**src/rtl/wav_pkg.sv**
```systemverilog
// wav_pkg: shared FSM states, debug event type codes and partition count for writing_address_verifier
package wav_pkg;
    typedef enum logic [1:0] {IDLE, FORWARD, DROP} state_t;
    localparam logic [1:0] DBG_IDLE = 2'b00;
    localparam logic [1:0] DBG_FWD  = 2'b01;
    localparam logic [1:0] DBG_DIS  = 2'b10;
    localparam logic [1:0] DBG_OOR  = 2'b11;
    localparam int NUM_PARTITIONS = 5;
endpackage

```
**src/rtl/partition_decoder.sv**
```systemverilog
// partition_decoder: maps the partition field of a write address to a partition and checks its write permit
//   address_field  in   partition field of the address (address >> PARTITION_SHIFT), full width
//   enables        in   per-partition write permits, bit i = partition i
//   idx            out  low three bits of the partition index, used in event codes
//   in_range       out  index is below NUM_PARTITIONS
//   permitted      out  index is in range and its permit bit is set
module partition_decoder #(
    parameter int IDX_W          = 4,
    parameter int NUM_PARTITIONS = wav_pkg::NUM_PARTITIONS
) (
    input  logic [IDX_W-1:0] address_field,
    input  logic [4:0]       enables,
    output logic [2:0]       idx,
    output logic             in_range,
    output logic             permitted
);
    localparam logic [IDX_W-1:0] LIMIT = IDX_W'(NUM_PARTITIONS);
    logic [4:0] shifted;
    always_comb begin
        shifted   = enables >> address_field;
        in_range  = address_field < LIMIT;
        permitted = in_range & shifted[0];
        idx       = address_field[2:0];
    end
endmodule

```
**src/rtl/writing_address_verifier.sv**
```systemverilog
// writing_address_verifier: forwards Avalon-MM writes only to partitions whose write permit is set
//   clock, reset                  clock; asynchronous active-high reset
//   s_address/s_write/s_writedata/s_byteenable/s_waitrequest  upstream write slave
//   m_address/m_write/m_writedata/m_byteenable/m_waitrequest  downstream write master
//   partition_write_enables       per-partition write permits
//   clear_err                     clears err_sticky and violation_count
//   dbg_info                      one-cycle event code {type, idx[2:0]} after each completion
//   err_sticky, violation_count   rejected-write flag and saturating count
module writing_address_verifier #(
    parameter int ADDR_W          = 24,
    parameter int DATA_W          = 64,
    parameter int PARTITION_SHIFT = 20,
    parameter int NUM_PARTITIONS  = wav_pkg::NUM_PARTITIONS
) (
    input  logic                clock,
    input  logic                reset,
    input  logic [ADDR_W-1:0]   s_address,
    input  logic                s_write,
    input  logic [DATA_W-1:0]   s_writedata,
    input  logic [DATA_W/8-1:0] s_byteenable,
    output logic                s_waitrequest,
    output logic [ADDR_W-1:0]   m_address,
    output logic                m_write,
    output logic [DATA_W-1:0]   m_writedata,
    output logic [DATA_W/8-1:0] m_byteenable,
    input  logic                m_waitrequest,
    input  logic [4:0]          partition_write_enables,
    input  logic                clear_err,
    output logic [4:0]          dbg_info,
    output logic                err_sticky,
    output logic [15:0]         violation_count
);
    import wav_pkg::*;
    state_t     state;
    logic [2:0] idx, idx_q;
    logic       in_range, permitted, oor_q;
    partition_decoder #(
        .IDX_W(ADDR_W - PARTITION_SHIFT),
        .NUM_PARTITIONS(NUM_PARTITIONS)
    ) u_decoder (
        .address_field(s_address[ADDR_W-1:PARTITION_SHIFT]),
        .enables(partition_write_enables),
        .idx(idx),
        .in_range(in_range),
        .permitted(permitted)
    );
    assign s_waitrequest = state != IDLE;
    always_ff @(posedge clock or posedge reset) begin
        if (reset) begin
            state           <= IDLE;
            m_address       <= '0;
            m_write         <= 1'b0;
            m_writedata     <= '0;
            m_byteenable    <= '0;
            idx_q           <= '0;
            oor_q           <= 1'b0;
            dbg_info        <= '0;
            err_sticky      <= 1'b0;
            violation_count <= '0;
        end else begin
            dbg_info <= {DBG_IDLE, 3'b000};
            if (state == IDLE && s_write) begin
                idx_q <= idx;
                oor_q <= !in_range;
                if (permitted) begin
                    m_address    <= s_address;
                    m_writedata  <= s_writedata;
                    m_byteenable <= s_byteenable;
                    m_write      <= 1'b1;
                    state        <= FORWARD;
                end else begin
                    state <= DROP;
                end
            end else if (state == FORWARD && !m_waitrequest) begin
                m_write  <= 1'b0;
                dbg_info <= {DBG_FWD, idx_q};
                state    <= IDLE;
            end else if (state == DROP) begin
                dbg_info        <= {oor_q ? DBG_OOR : DBG_DIS, idx_q};
                err_sticky      <= 1'b1;
                violation_count <= (&violation_count) ? violation_count : violation_count + 16'd1;
                state           <= IDLE;
            end
            // a clear in the same cycle as a drop completion takes priority
            if (clear_err) begin
                err_sticky      <= 1'b0;
                violation_count <= '0;
            end
        end
    end
endmodule

```
**config.mk**
```make
export PLATFORM = ihp-sg13g2
export DESIGN_NAME = writing_address_verifier
export DESIGN_NICKNAME = d
export VERILOG_FILES = /design/src/rtl/wav_pkg.sv /design/src/rtl/partition_decoder.sv /design/src/rtl/writing_address_verifier.sv
export SDC_FILE = /design/constraint.sdc
export NUM_CORES = 1
export LEC_CHECK = 0
export ABC_AREA = 1
export BUFFER_PORTS_ARGS = -buffer_cell sg13g2_buf_1
export CORE_MARGIN = 20
export CORE_UTILIZATION = 53
export DETAILED_ROUTE_END_ITERATION = 10
export GPL_TIMING_DRIVEN = 0
export PLACE_DENSITY_LB_ADDON = 0.3
export REMOVE_ABC_BUFFERS = 1
export SKIP_CTS_REPAIR_TIMING = 1
export SLEW_MARGIN = 20
export SYNTH_ARGS = -nofsm -noshare
export SYNTH_HDL_FRONTEND = slang
export SYNTH_HIERARCHICAL = 1
export SYNTH_SLANG_ARGS = --single-unit
```
**constraint.sdc**
```tcl
create_clock -name clock -period 6 [get_ports clock]
set_clock_uncertainty 0.1 [all_clocks]
set_input_delay 1.2 -clock clock [delete_from_list [all_inputs] [get_ports clock]]
set_output_delay 1.2 -clock clock [all_outputs]
set_load 0.005 [all_outputs]
```
**ihp-sg13g2_excerpts/config.mk**
```make
# Some lines of ihp-sg13g2/config.mk
# A value set with ?= is a default, which the design's own settings replace.
export DONT_USE_CELLS += \
sg13g2_lgcp_1 \
sg13g2_sighold \
sg13g2_slgcp_1 \
sg13g2_dfrbp_2
export IO_PLACER_V ?= Metal2
export IO_PLACER_H ?= Metal3
export MIN_ROUTING_LAYER    ?= Metal2
export MAX_ROUTING_LAYER    ?= Metal5
```
**ihp-sg13g2_excerpts/tech.lef**
```lef
# Some lines of ihp-sg13g2/lef/sg13g2_tech.lef
LAYER Metal2
  TYPE ROUTING ;
  DIRECTION VERTICAL ;
  PITCH 0.48 ;
  WIDTH 0.20 ;
END Metal2
LAYER Metal3
  TYPE ROUTING ;
  DIRECTION HORIZONTAL ;
  PITCH 0.42 ;
  WIDTH 0.20 ;
END Metal3
LAYER Metal4
  TYPE ROUTING ;
  DIRECTION VERTICAL ;
  PITCH 0.48 ;
  WIDTH 0.20 ;
END Metal4
LAYER Metal5
  TYPE ROUTING ;
  DIRECTION HORIZONTAL ;
  PITCH 0.42 ;
  WIDTH 0.20 ;
END Metal5
# Some lines of ihp-sg13g2/lef/sg13g2_stdcell.lef
SITE CoreSite
  CLASS CORE ;
  SIZE 0.48 BY 3.78 ;
END CoreSite
```
**ihp-sg13g2_excerpts/setRC.tcl**
```tcl
# Some lines of ihp-sg13g2/setRC.tcl
# Resistance in kohm and capacitance in pF, per um of wire. Final timing uses extracted values instead.
set_layer_rc -layer Metal2 -resistance 2.53519E-03 -capacitance 1.69121E-04
set_layer_rc -layer Metal3 -resistance 1.54329E-03 -capacitance 1.82832E-04
set_layer_rc -layer Metal4 -resistance 6.31424E-04 -capacitance 1.66454E-04
set_layer_rc -layer Metal5 -resistance 6.84051E-04 -capacitance 8.57431E-05
set_wire_rc -signal -resistance 2.07259E-03 -capacitance 1.73072E-04
set_wire_rc -clock -resistance 2.48603E-03 -capacitance 1.44812E-04
```
**ihp-sg13g2_excerpts/cells.lib**
```liberty
/* Excerpt of the cell library that the flow read, with its values unchanged. It holds, for a
   selection of cell families, the type with the most instances after synthesis of run 1. It also
   covers part of the worst setup path after synthesis of run 1. Delay tables are given for some
   arcs of that path. Where several tables fit an arc's edges, the slowest sets its delay; tables
   that set no delay on this path are left out. The other tables are samples, cut to their first
   index points. Other cells, attributes and tables are omitted. */
/* ihp-sg13g2/lib/sg13g2_stdcell_typ_1p20V_25C.lib */
library (sg13g2_stdcell_typ_1p20V_25C) {
  delay_model : table_lookup;
  capacitive_load_unit (1,pf);
  leakage_power_unit : "1pW";
  time_unit : "1ns";
  voltage_unit : "1V";
  nom_temperature : 25;
  nom_voltage : 1.2;
  operating_conditions (sg13g2_stdcell_typ_1p20V_25C) {
    process : 1;
    temperature : 25;
    voltage : 1.2;
  }
  power_lut_template (POWER_7x7ds1) {
    variable_1 : input_transition_time;
    variable_2 : total_output_net_capacitance;
  }
  lu_table_template (TIMING_DELAY_7x7ds1) {
    variable_1 : input_net_transition;
    variable_2 : total_output_net_capacitance;
  }
  power_lut_template (passive_POWER_7x1ds1) {
    variable_1 : input_transition_time;
  }
  cell (sg13g2_dfrbpq_1) {
    area : 48.9888;
    cell_leakage_power : 510.516;
    pin (Q) {
      direction : "output";
      function : "IQ";
    }
    pin (CLK) {
      direction : "input";
      capacitance : 0.00276968;
      internal_power () {
        rise_power (passive_POWER_7x1ds1) {
          index_1 ("0.0186, 0.0966");
          values ( \
            "0.0110468, 0.0106605" \
          );
        }
      }
    }
    pin (D) {
      direction : "input";
      capacitance : 0.00141962;
    }
    pin (RESET_B) {
      direction : "input";
      capacitance : 0.00508666;
    }
    ff (IQ,IQN) {
      clear : "RESET_B'";
      clocked_on : "CLK";
      next_state : "D";
    }
  }
  cell (sg13g2_mux2_1) {
    area : 18.144;
    cell_leakage_power : 246.339;
    pin (X) {
      direction : "output";
      function : "(!S*A0)+(S*A1)";
      timing () {
        related_pin : "S";
        timing_sense : negative_unate;
        timing_type : combinational;
        when : "(A0 * !A1)";
        cell_fall (TIMING_DELAY_7x7ds1) {
          index_1 ("0.0186, 0.0966, 0.174, 0.3294, 0.6408, 1.263, 2.5074");
          index_2 ("0.001, 0.0234, 0.039, 0.0648, 0.108, 0.18, 0.3");
          values ( \
            "0.138607, 0.204684, 0.240811, 0.299048, 0.395457, 0.555442, 0.821987", \
            "0.171992, 0.237997, 0.274246, 0.332492, 0.428918, 0.58914, 0.855724", \
            "0.193266, 0.259153, 0.295551, 0.353757, 0.450214, 0.610351, 0.876965", \
            "0.223782, 0.289763, 0.326061, 0.384371, 0.480781, 0.640974, 0.90745", \
            "0.268417, 0.334422, 0.370815, 0.429111, 0.525507, 0.685743, 0.952196", \
            "0.330238, 0.396961, 0.433315, 0.491585, 0.588106, 0.748273, 1.01484", \
            "0.412935, 0.481315, 0.517845, 0.576458, 0.672935, 0.833431, 1.0999" \
          );
        }
      }
      internal_power () {
        related_pin : "S";
        rise_power (POWER_7x7ds1) {
          index_1 ("0.0186, 0.0966");
          index_2 ("0.001, 0.0234");
          values ( \
            "0.00907677, 0.00945737", \
            "0.00898543, 0.00934673" \
          );
        }
      }
    }
    pin (A0) {
      direction : "input";
      capacitance : 0.00278055;
    }
    pin (A1) {
      direction : "input";
      capacitance : 0.00288461;
    }
    pin (S) {
      direction : "input";
      capacitance : 0.00505031;
    }
  }
  cell (sg13g2_nand2_1) {
    area : 7.2576;
    cell_leakage_power : 81.2456;
    pin (Y) {
      direction : "output";
      function : "!(A*B)";
    }
    pin (A) {
      direction : "input";
      capacitance : 0.00288593;
    }
    pin (B) {
      direction : "input";
      capacitance : 0.00297812;
    }
  }
  cell (sg13g2_nand3_1) {
    area : 9.072;
    pin (Y) {
      direction : "output";
      function : "!(A*B*C)";
      timing () {
        related_pin : "C";
        timing_sense : negative_unate;
        timing_type : combinational;
        cell_rise (TIMING_DELAY_7x7ds1) {
          index_1 ("0.0186, 0.0966, 0.174, 0.3294, 0.6408, 1.263, 2.5074");
          index_2 ("0.001, 0.0234, 0.039, 0.0648, 0.108, 0.18, 0.3");
          values ( \
            "0.0313866, 0.0958941, 0.139441, 0.211636, 0.330721, 0.53022, 0.861751", \
            "0.0617536, 0.139592, 0.184045, 0.255866, 0.375537, 0.575159, 0.906614", \
            "0.0792797, 0.175198, 0.224006, 0.298042, 0.417999, 0.617091, 0.948859", \
            "0.102656, 0.231595, 0.291776, 0.376799, 0.503878, 0.705288, 1.03718", \
            "0.132787, 0.314283, 0.394878, 0.504831, 0.656829, 0.876483, 1.21634", \
            "0.167397, 0.421963, 0.536974, 0.685804, 0.887002, 1.15827, 1.54223", \
            "0.202573, 0.555001, 0.719473, 0.935239, 1.21367, 1.58174, 2.07117" \
          );
        }
      }
    }
    pin (A) {
      direction : "input";
      capacitance : 0.00287977;
    }
    pin (B) {
      direction : "input";
      capacitance : 0.00300949;
    }
    pin (C) {
      direction : "input";
      capacitance : 0.00297917;
    }
  }
}
```
After elaboration in Yosys (flattened, before gate mapping)
Cells that the tools add are included.
{ "classes": {"addsub": 1, "n_mul": 0, "n_div": 0, "magnitude_cmp": 1, "n_eq_ne": 6, "shifts": 1, "n_mux": 20, "bitwise": 1, "n_reduce_logical": 14} }
{ "op_table": {"columns": ["cell", "n"], "rows": [
  ["$mux W16", 5],
  ["$add A16 B1 Y16 const B", 1],
  ["$reduce_and A16 Y1", 1],
  ["$mux W5", 3],
  ["$mux W1", 8],
  ["$mux W2", 4],
  ["$ne A2 B2 Y1 const B", 4],
  ["$reduce_bool A2 Y1", 3],
  ["$shr A5 B4 Y1", 1],
  ["$lt A4 B3 Y1 const B", 1],
  ["$reduce_and A2 Y1", 2],
  ["$reduce_and A4 Y1", 1],
  ["$reduce_and A3 Y1", 1],
  ["$reduce_bool A3 Y1", 1],
  ["$eq A2 B1 Y1 const B", 1],
  ["$eq A2 B2 Y1 const B", 1],
  ["$logic_and A1 B1 Y1", 2],
  ["$logic_not A1 Y1", 2],
  ["$logic_not A2 Y1", 1],
  ["$and A1 B1 Y1", 1]
]} }
{ "word_totals": {"regBits": 125, "latch_bits": 0, "ramBits": 0, "rom_bits": 0, "input_bits": 106, "elab_cells": 54, "mem_count": 0} }

Depth between registers and ports, before layout
Gate-level depths: netlist of run 1.
{ "depth": {"ltp_word": 6, "depth_mapped": 12, "mapped_depth_nobuf": 12} }

Modules after synthesis
The synthesis of run 1 kept the hierarchy.
{ "by_module_without_submodules": {"columns": ["module", "n_inst", "cells_each", "area_each_um2", "seq_area_each_um2"], "rows": [
  ["writing_address_verifier", 1, 369, 9082.9, 6123.6],
  ["partition_decoder", 1, 18, 163.3, 0.0]
]} }

Least setup slack after synthesis of run 1
OpenSTA, ideal clock, no wires.
{ "synth_path": {"kind": "input-to-reg", "startpoint": "input port s_address[20]", "endpoint": "register m_byteenable[5]", "arrival_ps": 2218, "path_slack_ps": 3560, "cell_stages": 10, "cell_sequence": "inv_4 nand2_1 nand3_1 nand2_1 a21oi_2 nand3_1 buf_1 buf_1 buf_1 mux2_1"} }
{ "synth_between": {"elab_chain_cells": 3, "word_cells_on_any_way": 4} }
{ "synth_rtl": {"columns": ["element", "line", "source"], "rows": [
  ["start: declaration", "writing_address_verifier.sv:17", "input logic [ADDR_W-1:0] s_address,"],
  ["$lt A4 B3 Y1 or $shr A5 B4 Y1 (tied branches)", "partition_decoder.sv:21, partition_decoder.sv:20", null],
  ["$and A1 B1 Y1 *", "partition_decoder.sv:22", "permitted = in_range & shifted[0];"],
  ["net permitted", "writing_address_verifier.sv:36", "logic in_range, permitted, oor_q;"],
  ["$reduce_and A2 Y1 (no source line) *", null, null],
  ["end signal: assignment", "writing_address_verifier.sv:68", "m_byteenable <= s_byteenable;"],
  ["end: declaration", "writing_address_verifier.sv:25", "output logic [DATA_W/8-1:0] m_byteenable,"]
]} }
Mark *: on every way through the listed nets, which the timed path passes. The rest lies on a longest branch.
A chain may end at the register's enable or synchronous reset.

Final worst setup path of run 1
{ "layout_path": {"startpoint": "input port s_address[20]", "endpoint": "register m_address[17]"} }
{ "layout_between": {"elab_chain_cells": 3, "word_cells_on_any_way": 4} }
{ "layout_rtl": {"columns": ["element", "line", "source"], "rows": [
  ["$lt A4 B3 Y1 or $shr A5 B4 Y1 (tied branches)", "partition_decoder.sv:21, partition_decoder.sv:20", null],
  ["$and A1 B1 Y1 *", "partition_decoder.sv:22", null],
  ["net permitted", "writing_address_verifier.sv:36", null],
  ["$reduce_and A2 Y1 (no source line) *", null, null],
  ["end signal: assignment", "writing_address_verifier.sv:66", "m_address <= s_address;"],
  ["end: declaration", "writing_address_verifier.sv:22", "output logic [ADDR_W-1:0] m_address,"]
]} }
Marked as above.

Cells and area after synthesis of run 1, for the excerpt's cell types
{ "synth_cells_by_type": {"columns": ["cell", "n", "total_area_um2"], "rows": [
  ["dfrbpq_1", 125, 6123.6],
  ["mux2_1", 99, 1796.3],
  ["nand2_1", 41, 297.6],
  ["nand3_1", 19, 172.4],
  ["types not in the excerpt (17)", 103, 856.4],
  ["total", 387, 9246.2]
]} }

Cell delays on the worst setup path before layout of run 1
OpenSTA, ideal clock, no wires.
{ "synth_path_start": {"kind": "input-to-reg", "input_arrival_ns": 1.2000} }
{ "synth_path_arcs": {"columns": ["cell", "arc", "edges", "input_slew_ns", "output_load_pF", "arc_delay_ns", "out_arrival_ns"], "rows": [
  ["inv_4", "A -> Y", "rise -> fall", 0.0000, 0.0112, 0.0179, 1.2179],
  ["nand2_1", "A -> Y", "fall -> rise", 0.0119, 0.0029, 0.0262, 1.2441],
  ["nand3_1", "A -> Y", "rise -> fall", 0.0214, 0.0029, 0.0562, 1.3003],
  ["nand2_1", "B -> Y", "fall -> rise", 0.0491, 0.0058, 0.0516, 1.3519],
  ["a21oi_2", "A1 -> Y", "rise -> fall", 0.0424, 0.0061, 0.0560, 1.4078],
  ["nand3_1", "C -> Y", "fall -> rise", 0.0419, 0.0023, 0.0444, 1.4522],
  ["buf_1", "A -> X", "rise -> rise", 0.0338, 0.0183, 0.1071, 1.5593],
  ["buf_1", "A -> X", "rise -> rise", 0.0838, 0.0454, 0.2050, 1.7643],
  ["buf_1", "A -> X", "rise -> rise", 0.1924, 0.0510, 0.2515, 2.0158],
  ["mux2_1", "S -> X", "rise -> fall", 0.2155, 0.0014, 0.2027, 2.2184]
]} }
{ "synth_capture": {"arrival_ns": 2.2184, "t_required_ns": 5.7782, "path_slack_ns": 3.5598} }

==> impl_metrics.ini, run 1 <==
[setup_path]
cp.required_ns = 6.20
path_buf_inv = 6
cpPeakStageDelay_ns = 0.25
cpMostUsedCell = buf_1
crit_type = in -> reg
cp_max_fo = 8
path_cells = buf_1 > inv_4 > nand2_1 > nand3_1 > nand2_1 > a21oi_2 > nand3_1 > buf_1 > buf_1 > buf_1 > buf_1 > mux2_1
slowest_stage = buf_1
setup.worst_path.start = s_address[20]
r2r-start = violation_count[0]$_DFFE_PP0P_
arrival_ns = 2.81
timing.critical_path.max_delay_family = buffers and inverters
start_kind = input port
endpoint_kind = flip-flop

[global_route]
grtUsagemetal3_pct = 13.8
grt_max_degree = 17
grt_pass1_wl_um = 30900
grtUsagemetal4_pct = 0
grt_util_all_layers_pct = 9.52
grt_pass1_vias = 4138
busiest_layer = Metal2
grt_use_metal2_pct = 25.6
gr-total-overflow = 0
antenna_found_initial = 0

[final_layout]
final_cell_mix = buf_1, dfrbpq_1, mux2_1
n_antenna_cell = 0
area_growth_pct = 29.1
drive_gt1_share_pct = 8.83
fin_util_pct = 70.6
fin_nets = 796
layout_commonest_cell = buf_1

[yosys]
syn-instance-count = 387
synthesis.area_um2 = 9250
ys_seq_area_share_pct = 66.2
synth.distinct_cells = 21
ys_ff_latch = 125
syn_avg_cell_area_um2 = 23.9
yosysWarnings = 4

[die]
rows = 34
taps = 0
dieArea_um2 = 29600
initial_utilization_pct = 54.7
core_area_um2 = 16900
dieWidth_um = 172
die_height_um = 172
io-pin-count = 226

[sta]
final-max-slew-violation-count = 0
max_freq_ghz = 0.382
finalSetupViolations = 0
final_hold_viol_count = 0
hold_slack_ns = 0.176
period_needed_ns = 2.62
drv_fanout = 1
period_share_pct = 43.6
rsz0062_at_grt = no
slew_headroom_pct = 88.0
setup_tns_ns = 0
worst_pin_slew_ns = 0.302

[min_path]
min-delay-start = idx_q[1]$_DFFE_PP0P_
min-delay-path-class = reg -> reg

[clock_network]
clkSinkCount = 125
cts_max_level = 5
clockBufferDepth = 3
cts_tree = built
clock_latency_ns = 0.41
cts.clk_slew.worst_paths_ns = 0.03
root_buffer = buf_4
cts_buffers = 49

[route]
route.metal3.wl_um = 8580
ant_nets = 0
drc_errors = 0
routed_wl_um = 21000
vias_per_cell = 5.55
dr.pass1.iters = 4
wire_per_inst_um = 30.4
route.metal4.wl_um = 393
dr_total_vias = 3836
drt_iter0_markers = 199
wl_metal2_um = 12000

[run]
max_cap_violations = 0

[outcome]
status = finished with violations
failed_checks = fanout limit

[pwr]
vdd_drop_max_mv = 1.66
p_leak_nw = 392
powerDensity_nw_per_um2 = 243

[place]
dpl.hpwl_um = 16900
port_buffers = 225
routabilityCongestion = 0.604
-- layer usage --
metal | part of all wire [%] | up-vias
Metal1 | - | 2022
Metal2 | 57 | 1742
Metal3 | 41 | 70
Metal4 | 1.9 | 2
Metal5 | 0.033 | -
-- path summary, 6_finish.rpt --
path                                             endpoint  slack (ns)  depth (start not counted)
min                                 dbg_info[1]$_DFF_PP0_        0.18                          1
max                             m_address[17]$_DFFE_PP0P_        3.38                         12
max in group asynchronous     m_writedata[45]$_DFFE_PP0P_        4.11                          5
max reg2reg                violation_count[1]$_DFFE_PP0P_        3.52                         14
min in group asynchronous  violation_count[5]$_DFFE_PP0P_        1.13                          3
min reg2reg                         dbg_info[1]$_DFF_PP0_        0.18                          1
-- cell type report --
cell class | count | area (um2)
fillers | 734 | 4960
repair buffers | 271 | 1970
clock inverters | 3 | 16.3
inverters | 22 | 131
multi-input cells | 221 | 2840
clock buffers | 49 | 856
flip-flops and latches | 125 | 6120
-- synth_stat cells --
| master | n | share of area (%) |
|---|---|---|
| nor4_1 | 1 | 0.12 |
| dfrbpq_1 | 125 | 66 |
| a21oi_1 | 2 | 0.20 |
| inv_1 | 20 | 1.2 |
| nor3_1 | 14 | 1.4 |
| buf_2 | 1 | 0.098 |
| nand3_1 | 19 | 1.9 |
| o21ai_1 | 5 | 0.49 |
| nor2b_1 | 5 | 0.49 |
| mux2_1 | 99 | 19 |
| inv_4 | 2 | 0.24 |
| a21o_1 | 1 | 0.14 |
| nor3_2 | 3 | 0.53 |
| nand2b_1 | 1 | 0.098 |
| nand2_1 | 41 | 3.2 |
| a21oi_2 | 2 | 0.31 |
| nand2_2 | 5 | 0.59 |
| nand4_1 | 3 | 0.35 |
| buf_1 | 17 | 1.3 |
| buf_4 | 1 | 0.16 |
| nor2_1 | 20 | 1.6 |
-- flip-flops by register name (all words and copies together), names as in the netlist --
register         flops
oor_q                1
m_address           24
violation_count     16
m_byteenable         8
err_sticky           1
state                2
m_writedata         64
m_write              1
dbg_info             5
idx_q                3
-- through the flow --
step / instances / instance area, um2 / power (W) / setup WS (ns)
2_1_floorplan: 368 / 9100 / 0.00203 / 0.858
3_5_place_dp: 639 / 11100 / 0.00229 / 2.92
4_1_cts: 691 / 11900 / 0.00293 / 3.36
3_3_place_gp: 593 / 10700 / 0.00232 / -0.291
5_1_grt: 691 / 11900 / 0.00304 / 3.24
6_report: 691 / 11900 / 0.00291 / 3.38
-- report_power, final --
group          internal [W]  switching, W
clock              0.000396      0.000240
sequential          0.00162      0.000115
combinational      0.000299      0.000236
-- cells by family (layout without fill, tap and decap cells) --
group,Yosys count,count (layout),share of synthesized area [%]
DFF,125,125,66.2
and+or+nand+nor,112,112,10.2
muxes,99,99,19.4
buffers and inverters,41,345,3.00
AOI/OAI and AO/OA,10,10,1.14
(Power assumes the default switching activity.)
==> run 2, diff against run 1 <==
--- a/config.mk
+++ b/config.mk
@@ -8,7 +8,7 @@
 export ABC_AREA = 1
 export BUFFER_PORTS_ARGS = -buffer_cell sg13g2_buf_1
 export CORE_MARGIN = 20
-export CORE_UTILIZATION = 53
+export CORE_UTILIZATION = 49
 export DETAILED_ROUTE_END_ITERATION = 10
 export GPL_TIMING_DRIVEN = 0
 export PLACE_DENSITY_LB_ADDON = 0.3
==> constraint.sdc (replaced) <==
create_clock -name clock -period 2.5 [get_ports clock]
set_clock_uncertainty 0.1 [all_clocks]
set_input_delay 0.5 -clock clock [delete_from_list [all_inputs] [get_ports clock]]
set_output_delay 0.5 -clock clock [all_outputs]
set_load 0.005 [all_outputs]
==> run 2 against run 1 <==
Effect of this change: the run still ends with fanout limit unresolved; worst setup slack lost 3.1 ns; clock power grew 140%; sequential power grew 140%; sequential cell count is the same; first-iteration DRC count grew 7.0%; sequential share of layout area shrank 0.093 points; clock-buffer cell count is the same; utilization shrank 4.5 points; largest cell class unchanged.
==> impl_metrics.ini, run 2 (same netlist as run 1, synthesis figures left out) <==
[outcome]
status = finished with violations
failed_checks = fanout limit

[clock_network]
clock_latency_ns = 0.42
cts_buffers = 49
clockBufferDepth = 3
cts.clk_slew.worst_paths_ns = 0.04
root_buffer = buf_4
cts_max_level = 5
cts_tree = built
clkSinkCount = 125

[final_layout]
top_register = m_writedata
reg_top3 = m_writedata: 64 flops, m_address: 24 flops, violation_count: 16 flops
fin_nets = 799
final_cell_mix = buf_1, dfrbpq_1, mux2_1
layout_commonest_cell = buf_1
n_antenna_cell = 0
drive_gt1_share_pct = 8.79
largest_reg_flops = 64
final_area_um2 = 12000
final_cells = 694
area_growth_pct = 29.4

[route]
wl_metal2_um = 11400
drc_errors = 0
routed_wl_um = 20800
dr_total_vias = 3827
vias_per_cell = 5.51
drt_iter0_markers = 213
route.metal3.wl_um = 9050
route.metal4.wl_um = 325
dr.pass1.iters = 4
ant_nets = 0
wire_per_inst_um = 29.9

[global_route]
antenna_found_initial = 0
grtUsagemetal3_pct = 13.5
grt_max_degree = 17
grtUsagemetal4_pct = 0.203
busiest_layer = Metal2
grt_util_all_layers_pct = 8.84
grt_pass1_vias = 4197
gr-total-overflow = 0
grt_use_metal2_pct = 22.8
grt_pass1_wl_um = 30700

[pwr]
pwr-share-clk_pct = 21.7
vdd_drop_max_mv = 8.61
swShare_pct = 20.0
comb_power_share_pct = 18.5
p_seq_share_pct = 59.8
p_sw_w = 0.00139
internal_power_w = 0.00556
p_leak_nw = 464
powerDensity_nw_per_um2 = 581

[die]
core_area_um2 = 18100
rows = 35
dieWidth_um = 177
taps = 0
initial_utilization_pct = 51.1
io-pin-count = 226
dieArea_um2 = 31500
die_height_um = 177

[setup_path]
arrival_ns = 2.45
start_kind = flip-flop
cp_max_fo = 8
crit_type = reg -> reg
path_cells = nand2_2 > nor3_2 > nand4_1 > nor3_2 > nand4_1 > nor3_2 > nand3_1 > nand2_2 > buf_1 > nand2_2 > buf_1 > nand2_1 > nand2_1
slowest_stage = nand4_1
cp.required_ns = 2.70
cpPeakStageDelay_ns = 0.26
r2r_cells = 13
endpoint_kind = flip-flop

[place]
dp_cells = 642
dpl.hpwl_um = 16900
place_area_um2 = 11100
port_buffers = 225
routabilityCongestion = 0.600

[sta]
worst_pin_slew_ns = 0.287
rsz0062_at_grt = no
drv_fanout = 1
finalSetupViolations = 0
period_needed_ns = 2.25
max_freq_ghz = 0.445
slew_headroom_pct = 88.6
final-max-slew-violation-count = 0
period_share_pct = 90.0
final_hold_viol_count = 0

[min_path]
min-delay-path-class = in -> reg
hold_depth = 2

[run]
max_cap_violations = 0
==> run 2: worst max-delay path, delay by kind of cell, from the launching register on <==
family | cells | cell delay, ns
simple gates | 11 | 1.45
flops | 1 | 0.25
buf+inv | 2 | 0.34
==> run 2: metal layers <==
metal	up-vias	share of wire, %
Metal5	-	0
Metal4	0	1.6
Metal3	53	44
Metal2	1745	55
Metal1	2029	-
==> run 2: power groups by stage <==
stage	Clock [W]	Combinational [W]	Sequential (W)
6_report	0.00151	0.00128	0.00416
5_1_grt	0.00162	0.00143	0.00423
4_1_cts	0.00153	0.00132	0.00417
3_5_place_dp	0	0.00132	0.00418
3_3_place_gp	0	0.00139	0.00418
2_1_floorplan	0	0.000681	0.00418
==> run 2: final cells by class <==
| type | instances | area, um2 |
|---|---|---|
| Clock buffer | 49 | 856 |
| Clock inverter | 3 | 16.3 |
| Fill cell | 844 | 6140 |
| Inverter | 22 | 131 |
| Multi-Input combinational cell | 221 | 2840 |
| Sequential cell | 125 | 6120 |
| Timing Repair Buffer | 274 | 1990 |
==> run 2: stage by stage <==
stage          hold slack, ns  utilization (%)  worst slack (ns)  setup TNS (ns)  total power (W)
2_1_floorplan           0.157                -             -1.94         -245.77          0.00486
3_3_place_gp            0.168             59.3             -3.08         -439.25          0.00558
3_5_place_dp            0.174             61.3             0.250               0          0.00550
4_1_cts                 0.148             66.1             0.226               0          0.00702
5_1_grt                 0.127             66.1            0.0241               0          0.00728
6_report                0.165             66.1             0.251               0          0.00695
==> run 2: final timing paths <==
check                                          startpoint                         endpoint  slack, ns
max reg2reg                violation_count[0]$_DFFE_PP0P_  violation_count[14]$_DFFE_PP0P_       0.25
min in group asynchronous                           reset   violation_count[1]$_DFFE_PP0P_       0.42
max in group asynchronous                           reset      m_writedata[32]$_DFFE_PP0P_       1.19
min reg2reg                          idx_q[1]$_DFFE_PP0P_            dbg_info[1]$_DFF_PP0_       0.18
min                                       s_writedata[57]      m_writedata[57]$_DFFE_PP0P_       0.16
max                        violation_count[0]$_DFFE_PP0P_  violation_count[14]$_DFFE_PP0P_       0.25
==> run 3, diff against run 2 <==
--- a/config.mk
+++ b/config.mk
@@ -5,10 +5,9 @@
 export SDC_FILE = /design/constraint.sdc
 export NUM_CORES = 1
 export LEC_CHECK = 0
-export ABC_AREA = 1
 export BUFFER_PORTS_ARGS = -buffer_cell sg13g2_buf_1
 export CORE_MARGIN = 20
-export CORE_UTILIZATION = 49
+export CORE_UTILIZATION = 53
 export DETAILED_ROUTE_END_ITERATION = 10
 export GPL_TIMING_DRIVEN = 0
 export PLACE_DENSITY_LB_ADDON = 0.3
==> constraint.sdc (replaced) <==
create_clock -name clock -period 2.85 [get_ports clock]
set_clock_uncertainty 0.1 [all_clocks]
set_input_delay 0.57 -clock clock [delete_from_list [all_inputs] [get_ports clock]]
set_output_delay 0.57 -clock clock [all_outputs]
set_load 0.005 [all_outputs]
==> run 3 against run 2 <==
Effect of this change: the run still ends with fanout limit unresolved; via count decreased by 3.4%; clock-buffer cell count unchanged; highest routed layer unchanged; combinational power decreased by 28%; non-clock buffer count decreased by 7; sequential share of layout area increased by 0.87 points; synthesized cell count decreased by 9.8%; largest power group unchanged; cell count decreased by 6.3%; synthesized area decreased by 1.7%; clock power decreased by 12%.
==> impl_metrics.ini, run 3 <==
[die]
io-pin-count = 226
taps = 0
rows = 33
core_area_um2 = 16300
dieWidth_um = 171
die_height_um = 171
initial_utilization_pct = 55.8
dieArea_um2 = 29200

[setup_path]
slowest_stage = buf_1
endpoint_kind = flip-flop
cpMostUsedCell = buf_1
r2r_slack_ns = 1.12
start_kind = input port
worst_r2r_endpoint = m_address[18]$_DFFE_PP0P_
cpPeakStageDelay_ns = 0.28
arrival_ns = 2.33
path_cells = buf_1 > mux4_1 > mux2_1 > and2_1 > nand3_1 > buf_1 > buf_1 > buf_1 > buf_1 > mux2_1
timing.critical_path.max_delay_family = buffers and inverters
crit_type = in -> reg
path_buf_inv = 5
r2r_cells = 7
cp_max_fo = 8
cp.required_ns = 3.05
r2r-start = state[0]$_DFFE_PP0P_

[final_layout]
final_area_um2 = 11800
nFillCells = 682
final_cell_mix = buf_1, dfrbpq_1, mux2_1
fin_util_pct = 72.2
largest_reg_flops = 64
layout_commonest_cell = buf_1
n_antenna_cell = 0
fin_nets = 755
top_register = m_writedata
area_growth_pct = 29.4
drive_gt1_share_pct = 7.69
reg_top3 = m_writedata: 64 flops, m_address: 24 flops, violation_count: 16 flops

[global_route]
grt_max_degree = 17
grt_pass1_wl_um = 30400
antenna_found_initial = 0
grt_pass1_vias = 4071
gr-total-overflow = 0
grt_util_all_layers_pct = 9.48

[place]
port_buffers = 225
dpl.hpwl_um = 16500
dpl_worst_slack_ns = 0.276
routabilityCongestion = 0.574
place_area_um2 = 10900

[route]
ant_nets = 0
drt_iter0_markers = 187
drc_errors = 0
dr.pass1.iters = 4
wire_per_inst_um = 31.5
routed_wl_um = 20500
dr_total_vias = 3696
vias_per_cell = 5.69

[yosys]
syn-instance-count = 349
synth.area.top_cells = dfrbpq_1, mux2_1, a21oi_1
syn_avg_cell_area_um2 = 26.0
synth.distinct_cells = 24
netlist.area_leader.share_pct = 67.4
ys_seq_area_share_pct = 67.4
yosysWarnings = 4
synthTopCellsByCount = dfrbpq_1, mux2_1, buf_1
ys_ff_latch = 125
synthFlopType = dfrbpq_1
yosysTopAreaCell = dfrbpq_1
synthesis.area_um2 = 9090
yosys.cell_count.top_type = dfrbpq_1

[sta]
period_needed_ns = 2.13
period_share_pct = 74.9
slew_headroom_pct = 87.5
finalSetupViolations = 0
rsz0062_at_grt = no
setup_ws_ns = 0.716
drv_fanout = 1
final_hold_viol_count = 0
worst_pin_slew_ns = 0.314
max_freq_ghz = 0.469
final-max-slew-violation-count = 0

[run]
max_cap_violations = 0

[min_path]
min-delay-start = idx_q[1]$_DFFE_PP0P_
hold_path_end = dbg_info[1]$_DFF_PP0_
hold_depth = 1
min-delay-path-class = reg -> reg

[clock_network]
cts_max_level = 5
cts.clk_slew.worst_paths_ns = 0.04
cts_buffers = 49
root_buffer = buf_4
clockBufferDepth = 3
clock_latency_ns = 0.42
clkSinkCount = 125
cts_tree = built

[outcome]
failed_checks = fanout limit
status = finished with violations

[pwr]
p_leak_nw = 367
vdd_drop_max_mv = 4.61
powerDensity_nw_per_um2 = 485
run 3: how the worst max path moves through the flow:
stage | cells after the start | endpoint | slack, ns | start
global route | 10 | m_writedata[57]$_DFFE_PP0P_ | 0.62 | s_address[20]
detailed placement | 10 | m_address[18]$_DFFE_PP0P_ | 0.28 | s_address[20]
CTS | 10 | m_writedata[5]$_DFFE_PP0P_ | 0.70 | s_address[20]
finish | 10 | m_address[18]$_DFFE_PP0P_ | 0.72 | s_address[20]
global placement | 6 | m_writedata[36]$_DFFE_PP0P_ | -2.95 | s_address[20]
floorplan | 5 | m_address[0]$_DFFE_PP0P_ | -1.76 | s_address[20]
run 3: cells by family (layout without fill, tap and decap cells):
family,count (synthesis),count (layout),synth area share [%]
multiplexers,105,105,21.2
flip-flops,125,125,67.4
AO/OA/AOI/OAI,20,20,2.06
buffers and inverters,28,329,2.12
AND/OR/NAND/NOR,71,71,7.27
run 3: stage by stage:
step | power, W | hold slack (ns) | cells | TNS [ns]
after CTS | 0.00574 | 0.177 | 650 | 0
after global placement | 0.00444 | 0.165 | 556 | -391.21
after floorplan | 0.00391 | 0.155 | 331 | -192.97
after detailed placement | 0.00441 | 0.168 | 598 | 0
after global routing | 0.00595 | 0.181 | 650 | 0
final | 0.00571 | 0.166 | 650 | 0
run 3: where the power goes:
group / switching [W] / total, W / internal [W]
combinational: 0.000400 / 0.000919 / 0.000519
clock: 0.000498 / 0.00133 / 0.000834
sequential: 0.000203 / 0.00345 / 0.00325
run 3: area by class of cell:
class                      instances  area (um2)  share of cell area (%)
clock buffer                      49         856                    7.28
clock inverter                     3        16.3                   0.139
inverter                          10        54.4                   0.463
multi-input combinational        196        2770                    23.6
sequential                       125        6120                    52.1
timing repair buffer             267        1940                    16.5
run 3: per-layer routing:
| metal | GRT usage (%) | up-vias | wire (um) |
|---|---|---|---|
| Metal1 | - | 1942 | - |
| Metal2 | 24.6 | 1720 | 11200 |
| Metal3 | 14.5 | 34 | 9090 |
| Metal4 | 0 | 0 | 166 |
| Metal5 | 0 | - | 0 |
